===== config.mk =====
export PLATFORM = ihp-sg13g2
export DESIGN_NAME = alu_mc
export DESIGN_NICKNAME = d
export VERILOG_FILES = /design/src/rtl/alu_mc.sv
export SDC_FILE = /design/constraint.sdc
export NUM_CORES = 1
export LEC_CHECK = 0
export BUFFER_PORTS_ARGS = -buffer_cell sg13g2_buf_2
export CAP_MARGIN = 25
export CORE_UTILIZATION = 29
export CTS_BUF_LIST = sg13g2_buf_16
export DETAILED_ROUTE_END_ITERATION = 12
export PLACE_DENSITY_LB_ADDON = 0.25
export REMOVE_ABC_BUFFERS = 1
export SLEW_MARGIN = 20
export SYNTH_ARGS = -nofsm -noshare
export SYNTH_HDL_FRONTEND = slang
export SYNTH_SLANG_ARGS = --single-unit

===== constraint.sdc =====
create_clock -name clk -period 3.75 [get_ports clk]
set_clock_uncertainty 0.15 [all_clocks]
set_input_delay 0.375 -clock clk [delete_from_list [all_inputs] [get_ports clk]]
set_output_delay 0.375 -clock clk [all_outputs]
set_load 0.01 [all_outputs]

===== src/rtl/alu_mc.sv =====
// Multi-cycle integer ALU: single-cycle add/sub/logic/shift, iterative multiply and divide.
// Divider (ops 9/10) is built only when ALU_MC_DIV_EN is defined; otherwise those ops yield zero.
module alu_mc #(
    parameter int WIDTH = 32,
    parameter int SHW   = 5
) (
    input  logic             clk,
    input  logic             rst,
    input  logic             in_valid,
    output logic             in_ready,
    input  logic [3:0]       op,
    input  logic [WIDTH-1:0] sr,
    input  logic [WIDTH-1:0] tr,
    input  logic [SHW-1:0]   shamt,
    output logic             out_valid,
    output logic [WIDTH-1:0] dr,
    output logic             sf,
    output logic             zf,
    output logic             cf,
    output logic             vf,
    output logic             flag_up
);
    // state | meaning
    // IDLE  | ready; single-cycle ops complete here
    // ITER  | one multiply/divide bit per cycle, not ready
    // DONE  | iterative result presented, ready for next request
    typedef enum logic [1:0] {S_IDLE, S_ITER, S_DONE} state_t;

    localparam logic [3:0] OP_ADD  = 4'd0;
    localparam logic [3:0] OP_SUB  = 4'd1;
    localparam logic [3:0] OP_AND  = 4'd2;
    localparam logic [3:0] OP_OR   = 4'd3;
    localparam logic [3:0] OP_XOR  = 4'd4;
    localparam logic [3:0] OP_SLL  = 4'd5;
    localparam logic [3:0] OP_SRL  = 4'd6;
    localparam logic [3:0] OP_SRA  = 4'd7;
    localparam logic [3:0] OP_MUL  = 4'd8;
`ifdef ALU_MC_DIV_EN
    localparam logic [3:0] OP_DIVU = 4'd9;
    localparam logic [3:0] OP_REMU = 4'd10;
`endif

    state_t state_q, state_n;
    logic accept, is_multi;

    logic [3:0]       op_q;
    logic [WIDTH-1:0] acc_q, lo_q, opd_q;
    logic [SHW-1:0]   cnt_q;

    always_comb begin
        is_multi = (op == OP_MUL);
`ifdef ALU_MC_DIV_EN
        if (op == OP_DIVU || op == OP_REMU) is_multi = 1'b1;
`endif
    end

    assign accept = in_valid && in_ready;

    always_ff @(posedge clk) begin
        if (rst) state_q <= S_IDLE;
        else     state_q <= state_n;
    end

    always_comb begin
        state_n  = state_q;
        in_ready = 1'b0;
        case (state_q)
            S_IDLE: begin
                in_ready = 1'b1;
                if (accept && is_multi) state_n = S_ITER;
            end
            S_ITER: begin
                if (cnt_q == '0) state_n = S_DONE;
            end
            S_DONE: begin
                in_ready = 1'b1;
                state_n  = (accept && is_multi) ? S_ITER : S_IDLE;
            end
            default: state_n = S_IDLE;
        endcase
    end

    // Single-cycle datapath; shifts carry one extra bit so the last bit shifted out lands in cf.
    logic [WIDTH:0]        sum, diff, sll_x, srl_x;
    logic signed [WIDTH:0] sra_x;
    logic [WIDTH-1:0]      res_d;
    logic                  cf_d, vf_d, fu_d;

    always_comb begin
        sum   = {1'b0, tr} + {1'b0, sr};
        diff  = {1'b0, tr} - {1'b0, sr};
        sll_x = {1'b0, tr} << shamt;
        srl_x = {tr, 1'b0} >> shamt;
        sra_x = $signed({tr, 1'b0}) >>> shamt;
        res_d = '0;
        cf_d  = 1'b0;
        vf_d  = 1'b0;
        fu_d  = 1'b1;
        case (op)
            OP_ADD: begin
                res_d = sum[WIDTH-1:0];
                cf_d  = sum[WIDTH];
                vf_d  = (tr[WIDTH-1] == sr[WIDTH-1]) && (sum[WIDTH-1] != tr[WIDTH-1]);
            end
            OP_SUB: begin
                res_d = diff[WIDTH-1:0];
                cf_d  = diff[WIDTH];
                vf_d  = (tr[WIDTH-1] != sr[WIDTH-1]) && (diff[WIDTH-1] != tr[WIDTH-1]);
            end
            OP_AND: res_d = tr & sr;
            OP_OR:  res_d = tr | sr;
            OP_XOR: res_d = tr ^ sr;
            OP_SLL: {cf_d, res_d} = sll_x;
            OP_SRL: {res_d, cf_d} = srl_x;
            OP_SRA: {res_d, cf_d} = sra_x;
            default: fu_d = 1'b0;
        endcase
    end

    // Right-shifting shift-add multiplier: {acc_q, lo_q} holds the partial product.
    logic [WIDTH:0]   mul_sum;
    logic [WIDTH-1:0] mul_hi_n, mul_lo_n;
    logic [WIDTH-1:0] fin_res;
    logic             fin_cf, fin_vf;

    always_comb begin
        mul_sum  = {1'b0, acc_q} + (lo_q[0] ? {1'b0, opd_q} : '0);
        mul_hi_n = mul_sum[WIDTH:1];
        mul_lo_n = {mul_sum[0], lo_q[WIDTH-1:1]};
    end

`ifdef ALU_MC_DIV_EN
    // Restoring divider: acc_q is the partial remainder, lo_q shifts dividend out and quotient in.
    logic [WIDTH:0]   div_sh;
    logic             div_ok;
    logic [WIDTH-1:0] div_r_n, div_q_n;

    always_comb begin
        div_sh  = {acc_q, lo_q[WIDTH-1]};
        div_ok  = (div_sh >= {1'b0, opd_q});
        div_r_n = div_ok ? (div_sh[WIDTH-1:0] - opd_q) : div_sh[WIDTH-1:0];
        div_q_n = {lo_q[WIDTH-2:0], div_ok};
    end
`endif

    always_comb begin
        fin_res = mul_lo_n;
        fin_cf  = |mul_hi_n;
        fin_vf  = |mul_hi_n;
`ifdef ALU_MC_DIV_EN
        if (op_q != OP_MUL) begin
            fin_res = (op_q == OP_DIVU) ? div_q_n : div_r_n;
            fin_cf  = 1'b0;
            fin_vf  = (opd_q == '0);
        end
`endif
    end

    always_ff @(posedge clk) begin
        if (rst) begin
            op_q      <= '0;
            acc_q     <= '0;
            lo_q      <= '0;
            opd_q     <= '0;
            cnt_q     <= '0;
            out_valid <= 1'b0;
            dr        <= '0;
            sf        <= 1'b0;
            zf        <= 1'b0;
            cf        <= 1'b0;
            vf        <= 1'b0;
            flag_up   <= 1'b0;
        end else begin
            out_valid <= 1'b0;
            if (accept) begin
                if (is_multi) begin
                    op_q  <= op;
                    acc_q <= '0;
                    lo_q  <= tr;
                    opd_q <= sr;
                    cnt_q <= SHW'(WIDTH - 1);
                end else begin
                    out_valid <= 1'b1;
                    dr        <= res_d;
                    sf        <= res_d[WIDTH-1];
                    zf        <= (res_d == '0);
                    cf        <= cf_d;
                    vf        <= vf_d;
                    flag_up   <= fu_d;
                end
            end
            if (state_q == S_ITER) begin
                if (op_q == OP_MUL) begin
                    acc_q <= mul_hi_n;
                    lo_q  <= mul_lo_n;
                end
`ifdef ALU_MC_DIV_EN
                else begin
                    acc_q <= div_r_n;
                    lo_q  <= div_q_n;
                end
`endif
                if (cnt_q != '0) begin
                    cnt_q <= cnt_q - 1'b1;
                end else begin
                    out_valid <= 1'b1;
                    dr        <= fin_res;
                    sf        <= fin_res[WIDTH-1];
                    zf        <= (fin_res == '0);
                    cf        <= fin_cf;
                    vf        <= fin_vf;
                    flag_up   <= 1'b1;
                end
            end
        end
    end
endmodule

==> out/metrics.yaml, run 1 <==
outcome: "finished with violations"
violations: "max-fanout violations"
ctsHoldBuffers: 0
path_max_fanout: 8
port_buffers: 114
drtAntennaViolNets: 0
dpl.cell_count: 2925
fin_nets: 3062
drtIter0Drc: 1580
drive_gt1_frac: 0.0897
dp_hpwl_um: 83200
finalHoldViolations: 0
place.gp.congestion: 0.551
rsz0062_at_grt: "yes"
setup_viol_count_final: 0
critical_path_class: "in2reg"
timing.hold.ws_ns: 0.121
synth_seq_cells: 145
drc_errors: 0
critical_path_required_ns: 3.79
avgSynthCellArea_um2: 12.5
grt_usage: 0.0970
drv_fanout: 1
fin_crit_sh: 0.973
grt_pass1_vias: 19270
clockBufferDepth: 3
initial_core_util: 0.295
n_antenna_cell: 0
ios: 115
timing.setup.tns_ns: 0
rows: 86
synth-xor-area-share: 0.0556
grt_overflow: 0
numCtsBuffers: 49
area_delta_synth_final_pct: 15.8
muxShareOfSynthArea: 0.107
min_path_type: "in2reg"
worstMarginPinSlew_ns: 0.591
power_leakage_nw: 4550
synth_compound_area_frac: 0.218
end_kind: "flip-flop"
antenna_found_initial: 1
path_clk_slew_ns: 0.02
finalMaxSlewViolations: 0
synth_ff_type: "dfrbpq_1"
max_freq_ghz: 0.274
fp.dieH_um: 365
ys_types: 42
clkSinkCount: 145
yosysWarnings: 1
p_per_area_mw_per_mm2: 162
htreeDepth: 5
startpoint_type: "primary input"
grt_pass1_wl_um: 147000
avgRoutedWirePerCell_um: 33.5
cts_tree: "built"
cp.arrival_ns: 3.68
final.min_clock_period_ns: 3.65
clockRootBuffer: "buf_16"
dr.pass1.iters: 5
core-area_mm2: 0.107
synth_area_mm2: 0.0316
grt_start_max_net_pins: 17
nWellTaps: 0
yosys.area_share.simple: 0.273
dieArea_mm2: 0.133
relSlewSlack: 0.764
finalNonFillerCells: 2999
vias_per_cell: 6.64
maxCapViolations: 0
ir_worst_vdd_v: 0.00793
yosysSeqAreaShare: 0.225
die_w_um: 365
p_total_w: 0.00592
clock_latency_ns: 0.31
synth_cells: 2523
synth_comb_area_leader: "simple AND/OR/NAND/NOR gates"
wirelength_um: 100000
vias: 19918
-- cell families (layout without fill, tap and decap cells) --
| group | count (synthesis) | count (layout) |
|---|---|---|
| buf+inv | 426 | 758 |
| simple gates | 1012 | 1012 |
| compound gates | 675 | 675 |
| flops | 145 | 145 |
| xor+xnor | 121 | 121 |
| other cells | 1 | 145 |
| mux | 143 | 143 |
-- what timing repair did --
action / CTS / global route
setup endpoints to repair: 1 / 5
pin swaps: 0 / 12
setup buffers: 0 / 10
resized for setup: 3 / 12
-- Yosys cell counts, types with 7 or more instances --
cell type | number | area, µm²
nand2_1 | 280 | 2030
o21ai_1 | 274 | 2490
nor2_1 | 256 | 1860
buf_1 | 246 | 1790
a21oi_1 | 200 | 1810
dfrbpq_1 | 145 | 7100
mux2_1 | 104 | 1890
nor3_1 | 93 | 844
inv_1 | 87 | 474
a221oi_1 | 86 | 1250
a22oi_1 | 75 | 814
xnor2_1 | 75 | 1090
nand3_1 | 70 | 635
and2_1 | 65 | 590
nand2b_1 | 48 | 435
xor2_1 | 46 | 668
nor2b_1 | 43 | 390
mux4_1 | 39 | 1490
nor4_1 | 35 | 381
or2_1 | 34 | 308
a21o_1 | 32 | 406
buf_8 | 31 | 731
buf_2 | 30 | 272
buf_4 | 23 | 334
nand4_1 | 19 | 207
and3_1 | 13 | 165
a21oi_2 | 8 | 116
nand3b_1 | 8 | 102
or3_1 | 7 | 88.9
or4_1 | 7 | 102
-- placed cells by master (no fill, tap or decap), drive strengths merged, types with 8 or more instances in the layout --
master and count:
nand2 286, nor2 261, o21ai 274, tiehi 145
inv 107, nor3 99, a21o 32, mux4 39
a21oi 208, xnor2 75, and3 13, nand4 19
dfrbpq 145, nor4 41, buf 651, nand3 70
a221oi 86, mux2 104, or2 35, nor2b 46
nand2b 48, a22oi 75, nand3b 8, xor2 46
and2 65
-- critical path, stage by stage --
cell	delay [ns]
buf_4	0.12
buf_1	0.10
mux2_1	0.17
mux2_1	0.15
buf_1	0.10
a22oi_1	0.13
a21oi_1	0.14
nand2_1	0.07
o21ai_1	0.07
a221oi_1	0.20
o21ai_1	0.14
or4_1	0.27
nor4_1	0.13
and4_2	0.25
nand4_1	0.12
nor4_2	0.18
buf_2	0.11
and2_1	0.11
and4_2	0.21
and4_1	0.19
nand2_2	0.06
or4_1	0.18
o21ai_1	0.08
-- layer usage --
metal   track usage  vias to the layer above  routed length, µm  part of all wire
Metal1            -                     9687                  -                 -
Metal5            0                        -                129            0.0013
Metal2        0.234                     9350              49300              0.49
Metal3        0.156                      868              44700              0.44
Metal4      0.00543                       13               6430             0.064
-- state kept, by name, summed over array words and instances (netlist names) --
signal     cells
vf             1
state_q        2
op_q           4
opd_q         32
flag_up        1
out_valid      1
acc_q         32
cf             1
zf             1
dr            32
sf             1
cnt_q          5
lo_q          32
-- through the flow --
| stage | util | setup slack, ns | area [µm²] |
|---|---|---|---|
| floorplan | - | -0.204 | 29300 |
| global placement | 0.318 | -0.297 | 34100 |
| detailed placement | 0.318 | -0.434 | 34100 |
| CTS | 0.340 | 0.0883 | 36500 |
| global route | 0.341 | -0.0182 | 36600 |
| finish | 0.341 | 0.102 | 36600 |
-- report_power, final --
| part | internal, W | total [W] | switching, W |
|---|---|---|---|
| combinational | 0.000456 | 0.00112 | 0.000662 |
| clock | 0.00190 | 0.00263 | 0.000727 |
| sequential | 0.00215 | 0.00217 | 0.0000187 |
-- final timing paths --
path	startpoint	endpoint	slack, ns	cells past startpoint
setup / recovery	shamt[0]	zf$_SDFF_PP0_	0.10	23
hold reg to reg	op_q[0]$_SDFFE_PP0P_	op_q[0]$_SDFFE_PP0P_	0.12	1
hold / removal	sr[0]	opd_q[0]$_SDFFE_PP0P_	0.12	3
setup reg to reg	opd_q[5]$_SDFFE_PP0P_	cf$_SDFF_PP0_	0.29	21
-- area by class of cell --
cell class / count / area, µm²
repair buffers: 602 / 4920
inverters: 92 / 521
flip-flops and latches: 145 / 7110
clock buffers: 49 / 2220
fillers: 7274 / 70600
multi-input cells: 1951 / 20700
tie cells: 145 / 1050
clock inverters: 15 / 81.6
Power figures use the tool's default switching activity.
==> inputs of run 2 (changes only) <==
clock period = 3.15 ns   (was 3.75 ns; I/O delays follow)
==> out/metrics.yaml, run 2 (synthesized netlist as in run 1, its figures left out) <==
startpoint_type: "primary input"  # unchanged
grt_pass1_vias: 20658  # was 19,270
pwr-share-clk: 0.434  # was 0.445
core-area_mm2: 0.107  # unchanged
cp.arrival_ns: 3.44  # was 3.68 ns
pre_cts_slack_ns: -0.899  # was -0.434 ns
final_common_cell: "buf_1"  # unchanged
dieArea_mm2: 0.133  # unchanged
path_clk_slew_ns: 0.02  # about the same
p_switching_w: 0.00172  # was 0.00141 W
maxCapViolations: 0  # unchanged
grt_usage: 0.100  # was 0.0970
drc_errors: 0  # unchanged
placed_area_mm2: 0.0366  # was 0.0341 mm²
p_per_area_mw_per_mm2: 178  # was 162 mW/mm²
grt_start_max_net_pins: 17  # unchanged
critical_path_class: "in2reg"  # unchanged
rsz0062_at_grt: "yes"  # unchanged
sw_frac_of_total: 0.239  # was 0.238
drive_gt1_frac: 0.113  # was 0.0897
relSlewSlack: 0.726  # was 0.764
dpl.cell_count: 3236  # was 2,925
finalMaxSlewViolations: 0  # unchanged
cts_tree: "built"  # unchanged
numCtsBuffers: 49  # unchanged
worstMarginPinSlew_ns: 0.688  # was 0.591 ns
seqPwrFrac: 0.357  # was 0.366
finalNonFillerCells: 3391  # was 2,999
dr.pass1.iters: 5  # unchanged
power_leakage_nw: 4350  # was 4550 nW
clockRootBuffer: "buf_16"  # unchanged
fin_ws_ns: -0.262  # was 0.102 ns
timing.hold.ws_ns: 0.0960  # was 0.121 ns
area_delta_synth_final_pct: 28.5  # was 15.8%
violations: "max-fanout violations, negative setup slack"  # was max-fanout violations
finalHoldViolations: 0  # unchanged
cp_slowest_stage_delay_ns: 0.24  # was 0.27 ns
die_w_um: 365  # unchanged
fin_crit_sh: 1.08
htreeDepth: 5  # unchanged
port_buffers: 114  # unchanged
path_max_fanout: 7  # was 8
drtIter0Drc: 1512  # was 1,580
min_path_type: "in2reg"  # unchanged
pwr-share-comb: 0.209  # was 0.189
avgRoutedWirePerCell_um: 30.8  # was 33.5 µm
clock_latency_ns: 0.31  # about the same
drv_fanout: 1  # unchanged
wirelength_um: 104000  # was 100,000 µm
final.min_clock_period_ns: 3.41
outcome: "finished with violations"  # unchanged
worstPathCellList: "buf_8, buf_2, buf_1, mux4_1, buf_1, mux2_1, mux2_1, nand3_1, and4_1, nand3_1, or4_1, or4_1, nor4_2, and4_2, nand4_1, nor4_2, and2_1, and4_2, and4_1, nand2_2, or4_1, o21ai_1"  # was buf_4, buf_1, mux2_1, mux2_1, buf_1, a22oi_1, a21oi_1, nand2_1, o21ai_1, a221oi_1, o21ai_1, or4_1, nor4_1, and4_2, nand4_1, nor4_2, buf_2, and2_1, and4_2, and4_1, nand2_2, or4_1, o21ai_1
path_buf_inv: 4  # unchanged
fin_nets: 3454  # was 3,062
crit_top_cell: "or4_1"  # was o21ai_1
grt_overflow: 0  # unchanged
grt_pass1_wl_um: 154000  # was 147,000 µm
end_kind: "flip-flop"  # unchanged
n_antenna_cell: 0  # unchanged
vias: 21119  # was 19,918
fp.dieH_um: 365  # unchanged
crit_slowest_cell: "and4_2"  # was or4_1
internal_power_w: 0.00549  # was 0.00451 W
ir_worst_vdd_v: 0.00478  # was 0.00793 V
nWellTaps: 0  # unchanged
final_area_mm2: 0.0406  # was 0.0366 mm²
crit_family: "simple AND/OR/NAND/NOR gates"  # unchanged
timing.setup.tns_ns: -2.02  # was 0 ns
vias_per_cell: 6.23  # was 6.64
critical_path_required_ns: 3.18  # was 3.79 ns
clkSinkCount: 145  # unchanged
dp_hpwl_um: 86300  # was 83,200 µm
ios: 115  # unchanged
max_freq_ghz: 0.293
mostFrequentLayoutCells: "buf_1, nand2_1, o21ai_1, nor2_1, a21oi_1"  # unchanged
rows: 86  # unchanged
antenna_found_initial: 0  # was 1
clockBufferDepth: 3  # unchanged
place.gp.congestion: 0.569  # was 0.551
initial_core_util: 0.295  # unchanged
setup_viol_count_final: 13  # was 0
drtAntennaViolNets: 0  # unchanged
n_fill_cell: 7139  # was 7,274
==> run 2: cell types whose count changed in the layout (fill, tap and decap cells not counted), moves of 7 or more <==
cell / previous run / this run
nor4_1: 34 / 18
nor4_2: 7 / 23
a21oi_2: 9 / 19
buf_16: 49 / 59
a21oi_1: 199 / 189
buf_2: 150 / 185
nor3_2: 7 / 14
buf_1: 429 / 748
buf_8: 12 / 33
nor3_1: 92 / 85
==> run 2: layout make-up <==
type / instances / area (µm²) / area share
multi-input cells: 1951 / 21000 / 0.517
clock inverters: 15 / 81.6 / 0.00201
inverters: 92 / 523 / 0.0129
clock buffers: 49 / 2220 / 0.0548
flip-flops and latches: 145 / 7110 / 0.175
tie cells: 145 / 1050 / 0.0259
repair buffers: 994 / 8610 / 0.212
==> run 2: repair_timing <==
item,4_1_cts,5_1_grt
setup buffers,61,32
resized for setup,57,55
endpoints found under the setup margin,11,16
hold endpoints to repair,0,4
hold buffers,0,4
pin swaps,60,90
==> run 2: final timing paths <==
check                                     startpoint                      to  slack, ns  cells past startpoint
worst max-delay path                        shamt[0]           zf$_SDFF_PP0_      -0.26                     22
worst min-delay path                          sr[31]  opd_q[31]$_SDFFE_PP0P_        0.1                      3
worst max register to register   acc_q[5]$_SDFF_PP0_           cf$_SDFF_PP0_      -0.21                     23
worst min register to register  op_q[2]$_SDFFE_PP0P_    op_q[2]$_SDFFE_PP0P_       0.12                      1
==> run 2: layer usage <==
layer / part of all wire / up-vias / wire, µm / GRT usage
Metal3: 0.44 / 827 / 46300 / 0.162
Metal2: 0.49 / 9797 / 51000 / 0.237
Metal4: 0.069 / 16 / 7160 / 0.0100
Metal1: - / 10479 / - / -
Metal5: 0.00034 / - / 35 / 0
==> run 2: power by group through the flow <==
stage          Combinational [W]  Sequential [W]  Clock [W]
2_1_floorplan           0.000684         0.00260          0
5_1_grt                  0.00164         0.00258    0.00327
3_3_place_gp             0.00138         0.00259          0
3_5_place_dp             0.00139         0.00259          0
6_report                 0.00151         0.00258    0.00313
4_1_cts                  0.00144         0.00258    0.00316
==> run 2: worst register-to-register path, stage delays in order, from the launching register on <==
cell and delay [ns]:
dfrbpq_2 0.19, a22oi_1 0.12, nor3_2 0.08, o21ai_1 0.17, and4_1 0.19, a21oi_2 0.09
a21o_1 0.14, a21oi_2 0.08, a221oi_1 0.10, buf_2 0.12, o21ai_1 0.10, nand4_1 0.22
o21ai_1 0.14, a22oi_1 0.11, or3_1 0.20, o21ai_1 0.10, buf_1 0.11, nand2_1 0.06
xnor2_1 0.11, or3_1 0.18, or4_1 0.21, o21ai_1 0.10, buf_2 0.11, nand2b_1 0.06
==> run 2: per-stage QoR <==
stage | utilization | total power, W
final | 0.379 | 0.00722
after global routing | 0.379 | 0.00749
after CTS | 0.372 | 0.00718
after detailed placement | 0.342 | 0.00398
after global placement | 0.342 | 0.00397
after floorplan | - | 0.00328
==> inputs of run 3 (changes only) <==
REMOVE_ABC_BUFFERS = unset   (was 1)
==> out/metrics.yaml, run 3 (synthesized netlist as in run 1, its figures left out) <==
numCtsBuffers: 49  # unchanged
pwr-share-clk: 0.430  # was 0.434
final_common_cell: "buf_1"  # unchanged
rsz0062_at_grt: "yes"  # unchanged
r2r_start: "opd_q[1]$_SDFFE_PP0P_"  # was acc_q[5]$_SDFF_PP0_
place.gp.congestion: 0.541  # was 0.569
vias: 20848  # was 21,119
antenna_found_initial: 0  # unchanged
fp.dieH_um: 365  # unchanged
cts_tree: "built"  # unchanged
drive_gt1_frac: 0.110  # was 0.113
avgRoutedWirePerCell_um: 30.1  # was 30.8 µm
drtIter0Drc: 1466  # was 1,512
p_per_area_mw_per_mm2: 178  # about the same
register_area_mm2: 0.00711  # about the same
clock_latency_ns: 0.30  # was 0.31 ns
mostFrequentLayoutCells: "buf_1, nand2_1, o21ai_1, nor2_1, a21oi_1"  # unchanged
relSlewSlack: 0.823  # was 0.726
clockBufferDepth: 3  # unchanged
clockRootBuffer: "buf_16"  # unchanged
setup_viol_count_final: 9  # was 13
vias_per_cell: 6.16  # was 6.23
min_path_type: "in2reg"  # unchanged
core-area_mm2: 0.107  # unchanged
startpoint_type: "primary input"  # unchanged
ir_worst_vdd_v: 0.00592  # was 0.00478 V
drtAntennaViolNets: 0  # unchanged
path_max_fanout: 4  # was 7
finalMaxSlewViolations: 0  # unchanged
internal_power_w: 0.00548  # was 0.00549 W
power_leakage_nw: 4360  # was 4350 nW
finalNonFillerCells: 3384  # was 3,391
ff2ff_path_depth: 26  # was 23
fin_crit_sh: 1.08  # about the same
nWellTaps: 0  # unchanged
port_buffers: 114  # unchanged
dp_hpwl_um: 84900  # was 86,300 µm
maxCapViolations: 0  # unchanged
critical_path_class: "in2reg"  # unchanged
worstMarginPinSlew_ns: 0.443  # was 0.688 ns
finalHoldViolations: 0  # unchanged
initial_core_util: 0.295  # unchanged
crit_top_cell: "buf_1"  # was or4_1
violations: "max-fanout violations, negative setup slack"  # unchanged
hold_depth: 3  # unchanged
wirelength_um: 102000  # was 104,000 µm
pwr-share-comb: 0.210  # was 0.209
drv_fanout: 1  # unchanged
path_clk_slew_ns: 0.02  # about the same
grt_pass1_wl_um: 151000  # was 154,000 µm
dr.pass1.iters: 5  # unchanged
cp_slowest_stage_delay_ns: 0.19  # was 0.24 ns
rows: 86  # unchanged
htreeDepth: 5  # unchanged
max_freq_ghz: 0.295  # was 0.293 GHz
final.min_clock_period_ns: 3.39  # was 3.41 ns
n_fill_cell: 7115  # was 7,139
worstHoldStart: "sr[14]"  # was sr[31]
final_area_mm2: 0.0405  # was 0.0406 mm²
fin_ws_ns: -0.243  # was -0.262 ns
critical_path_required_ns: 3.16  # was 3.18 ns
wl_metal2_um: 48900  # was 51,000 µm
n_antenna_cell: 0  # unchanged
outcome: "finished with violations"  # unchanged
p_total_w: 0.00719  # was 0.00722 W
utilization: 0.378  # was 0.379
ios: 115  # unchanged
cp.arrival_ns: 3.40  # was 3.44 ns
holdPathEnd: "opd_q[14]$_SDFFE_PP0P_"  # was opd_q[31]$_SDFFE_PP0P_
fin_nets: 3447  # was 3,454
multiInputGateArea_mm2: 0.0210  # about the same
crit_slowest_cell: "or4_1"  # was and4_2
placed_area_mm2: 0.0363  # was 0.0366 mm²
sw_frac_of_total: 0.236  # was 0.239
rrSetupSlack_ns: -0.12  # was -0.21 ns
grt_overflow: 0  # unchanged
wl_metal3_um: 47900  # was 46,300 µm
grt_start_max_net_pins: 17  # unchanged
drc_errors: 0  # unchanged
end_kind: "flip-flop"  # unchanged
grt_pass1_vias: 20676  # was 20,658
dieArea_mm2: 0.133  # unchanged
metal4_length_um: 5110  # was 7160 µm
p_switching_w: 0.00170  # was 0.00172 W
seqPwrFrac: 0.360  # was 0.357
dpl.cell_count: 3202  # was 3,236
timing.setup.tns_ns: -1.26  # was -2.02 ns
area_delta_synth_final_pct: 28.1  # was 28.5%
r2r-end: "cf$_SDFF_PP0_"  # unchanged
die_w_um: 365  # unchanged
clkSinkCount: 145  # unchanged
grt_usage: 0.0977  # was 0.100
==> run 3: cell types whose count changed in the layout (fill, tap and decap cells not counted), moves of 2 or more <==
cell / delta
buf_1: +8
nand2b_1: -2
buf_8: -8
nor2_2: +2
nand2b_2: +2
dlygate4sd3_1: -4
a21oi_2: -2
buf_2: -6
buf_16: +3
a21oi_1: +2
nor2_1: -2
==> run 3: timing repair <==
item	in CTS	in global routing
resized for setup	72	49
cloned	0	0
pin swaps	83	60
setup endpoints to repair	12	18
setup buffers	108	25
hold buffers	0	0
==> run 3: critical path, delay by kind of cell <==
kind | cells | cell delay [ns]
AND/OR/NAND/NOR | 10 | 1.48
buffers and inverters | 16 | 1.15
XOR/XNOR | 2 | 0.27
AO/OA/AOI/OAI | 2 | 0.19
==> run 3: per-stage QoR <==
stage	worst slack, ns	hold slack [ns]
floorplan	-0.0303	0.105
global placement	-0.516	0.117
detailed placement	-0.525	0.120
CTS	-0.0892	0.0884
global route	-0.372	0.0729
finish	-0.243	0.108
==> run 3: cell type report <==
type	count	share of cell area
clock buffers	49	0.0549
clock inverters	15	0.00202
inverters	92	0.0129
multi-input cells	1951	0.519
flip-flops and latches	145	0.176
tie cells	145	0.0260
repair buffers	987	0.210
==> run 3: metal layers <==
layer | global-route usage | share of wire
Metal5 | 0 | 0.000039
Metal3 | 0.165 | 0.47
Metal2 | 0.226 | 0.48
Metal4 | 0.00593 | 0.050
==> run 3: power groups by stage <==
stage	logic [W]	registers, W	clock network, W
finish	0.00151	0.00259	0.00309
global route	0.00163	0.00259	0.00321
CTS	0.00145	0.00259	0.00311
detailed placement	0.00138	0.00260	0
global placement	0.00136	0.00260	0
floorplan	0.000884	0.00259	0
==> run 3: how the worst max path moves through the flow <==
stage                                     start            end  slack, ns  cells past startpoint
after floorplan                          tr[11]  zf$_SDFF_PP0_      -0.03                     23
after global placement                 shamt[0]  zf$_SDFF_PP0_      -0.52                     22
after detailed placement                  sr[1]  zf$_SDFF_PP0_      -0.52                     22
after CTS                 opd_q[5]$_SDFFE_PP0P_  cf$_SDFF_PP0_      -0.09                     23
after global routing      opd_q[5]$_SDFFE_PP0P_  cf$_SDFF_PP0_      -0.37                     21
final                                     sr[8]  zf$_SDFF_PP0_      -0.24                     30
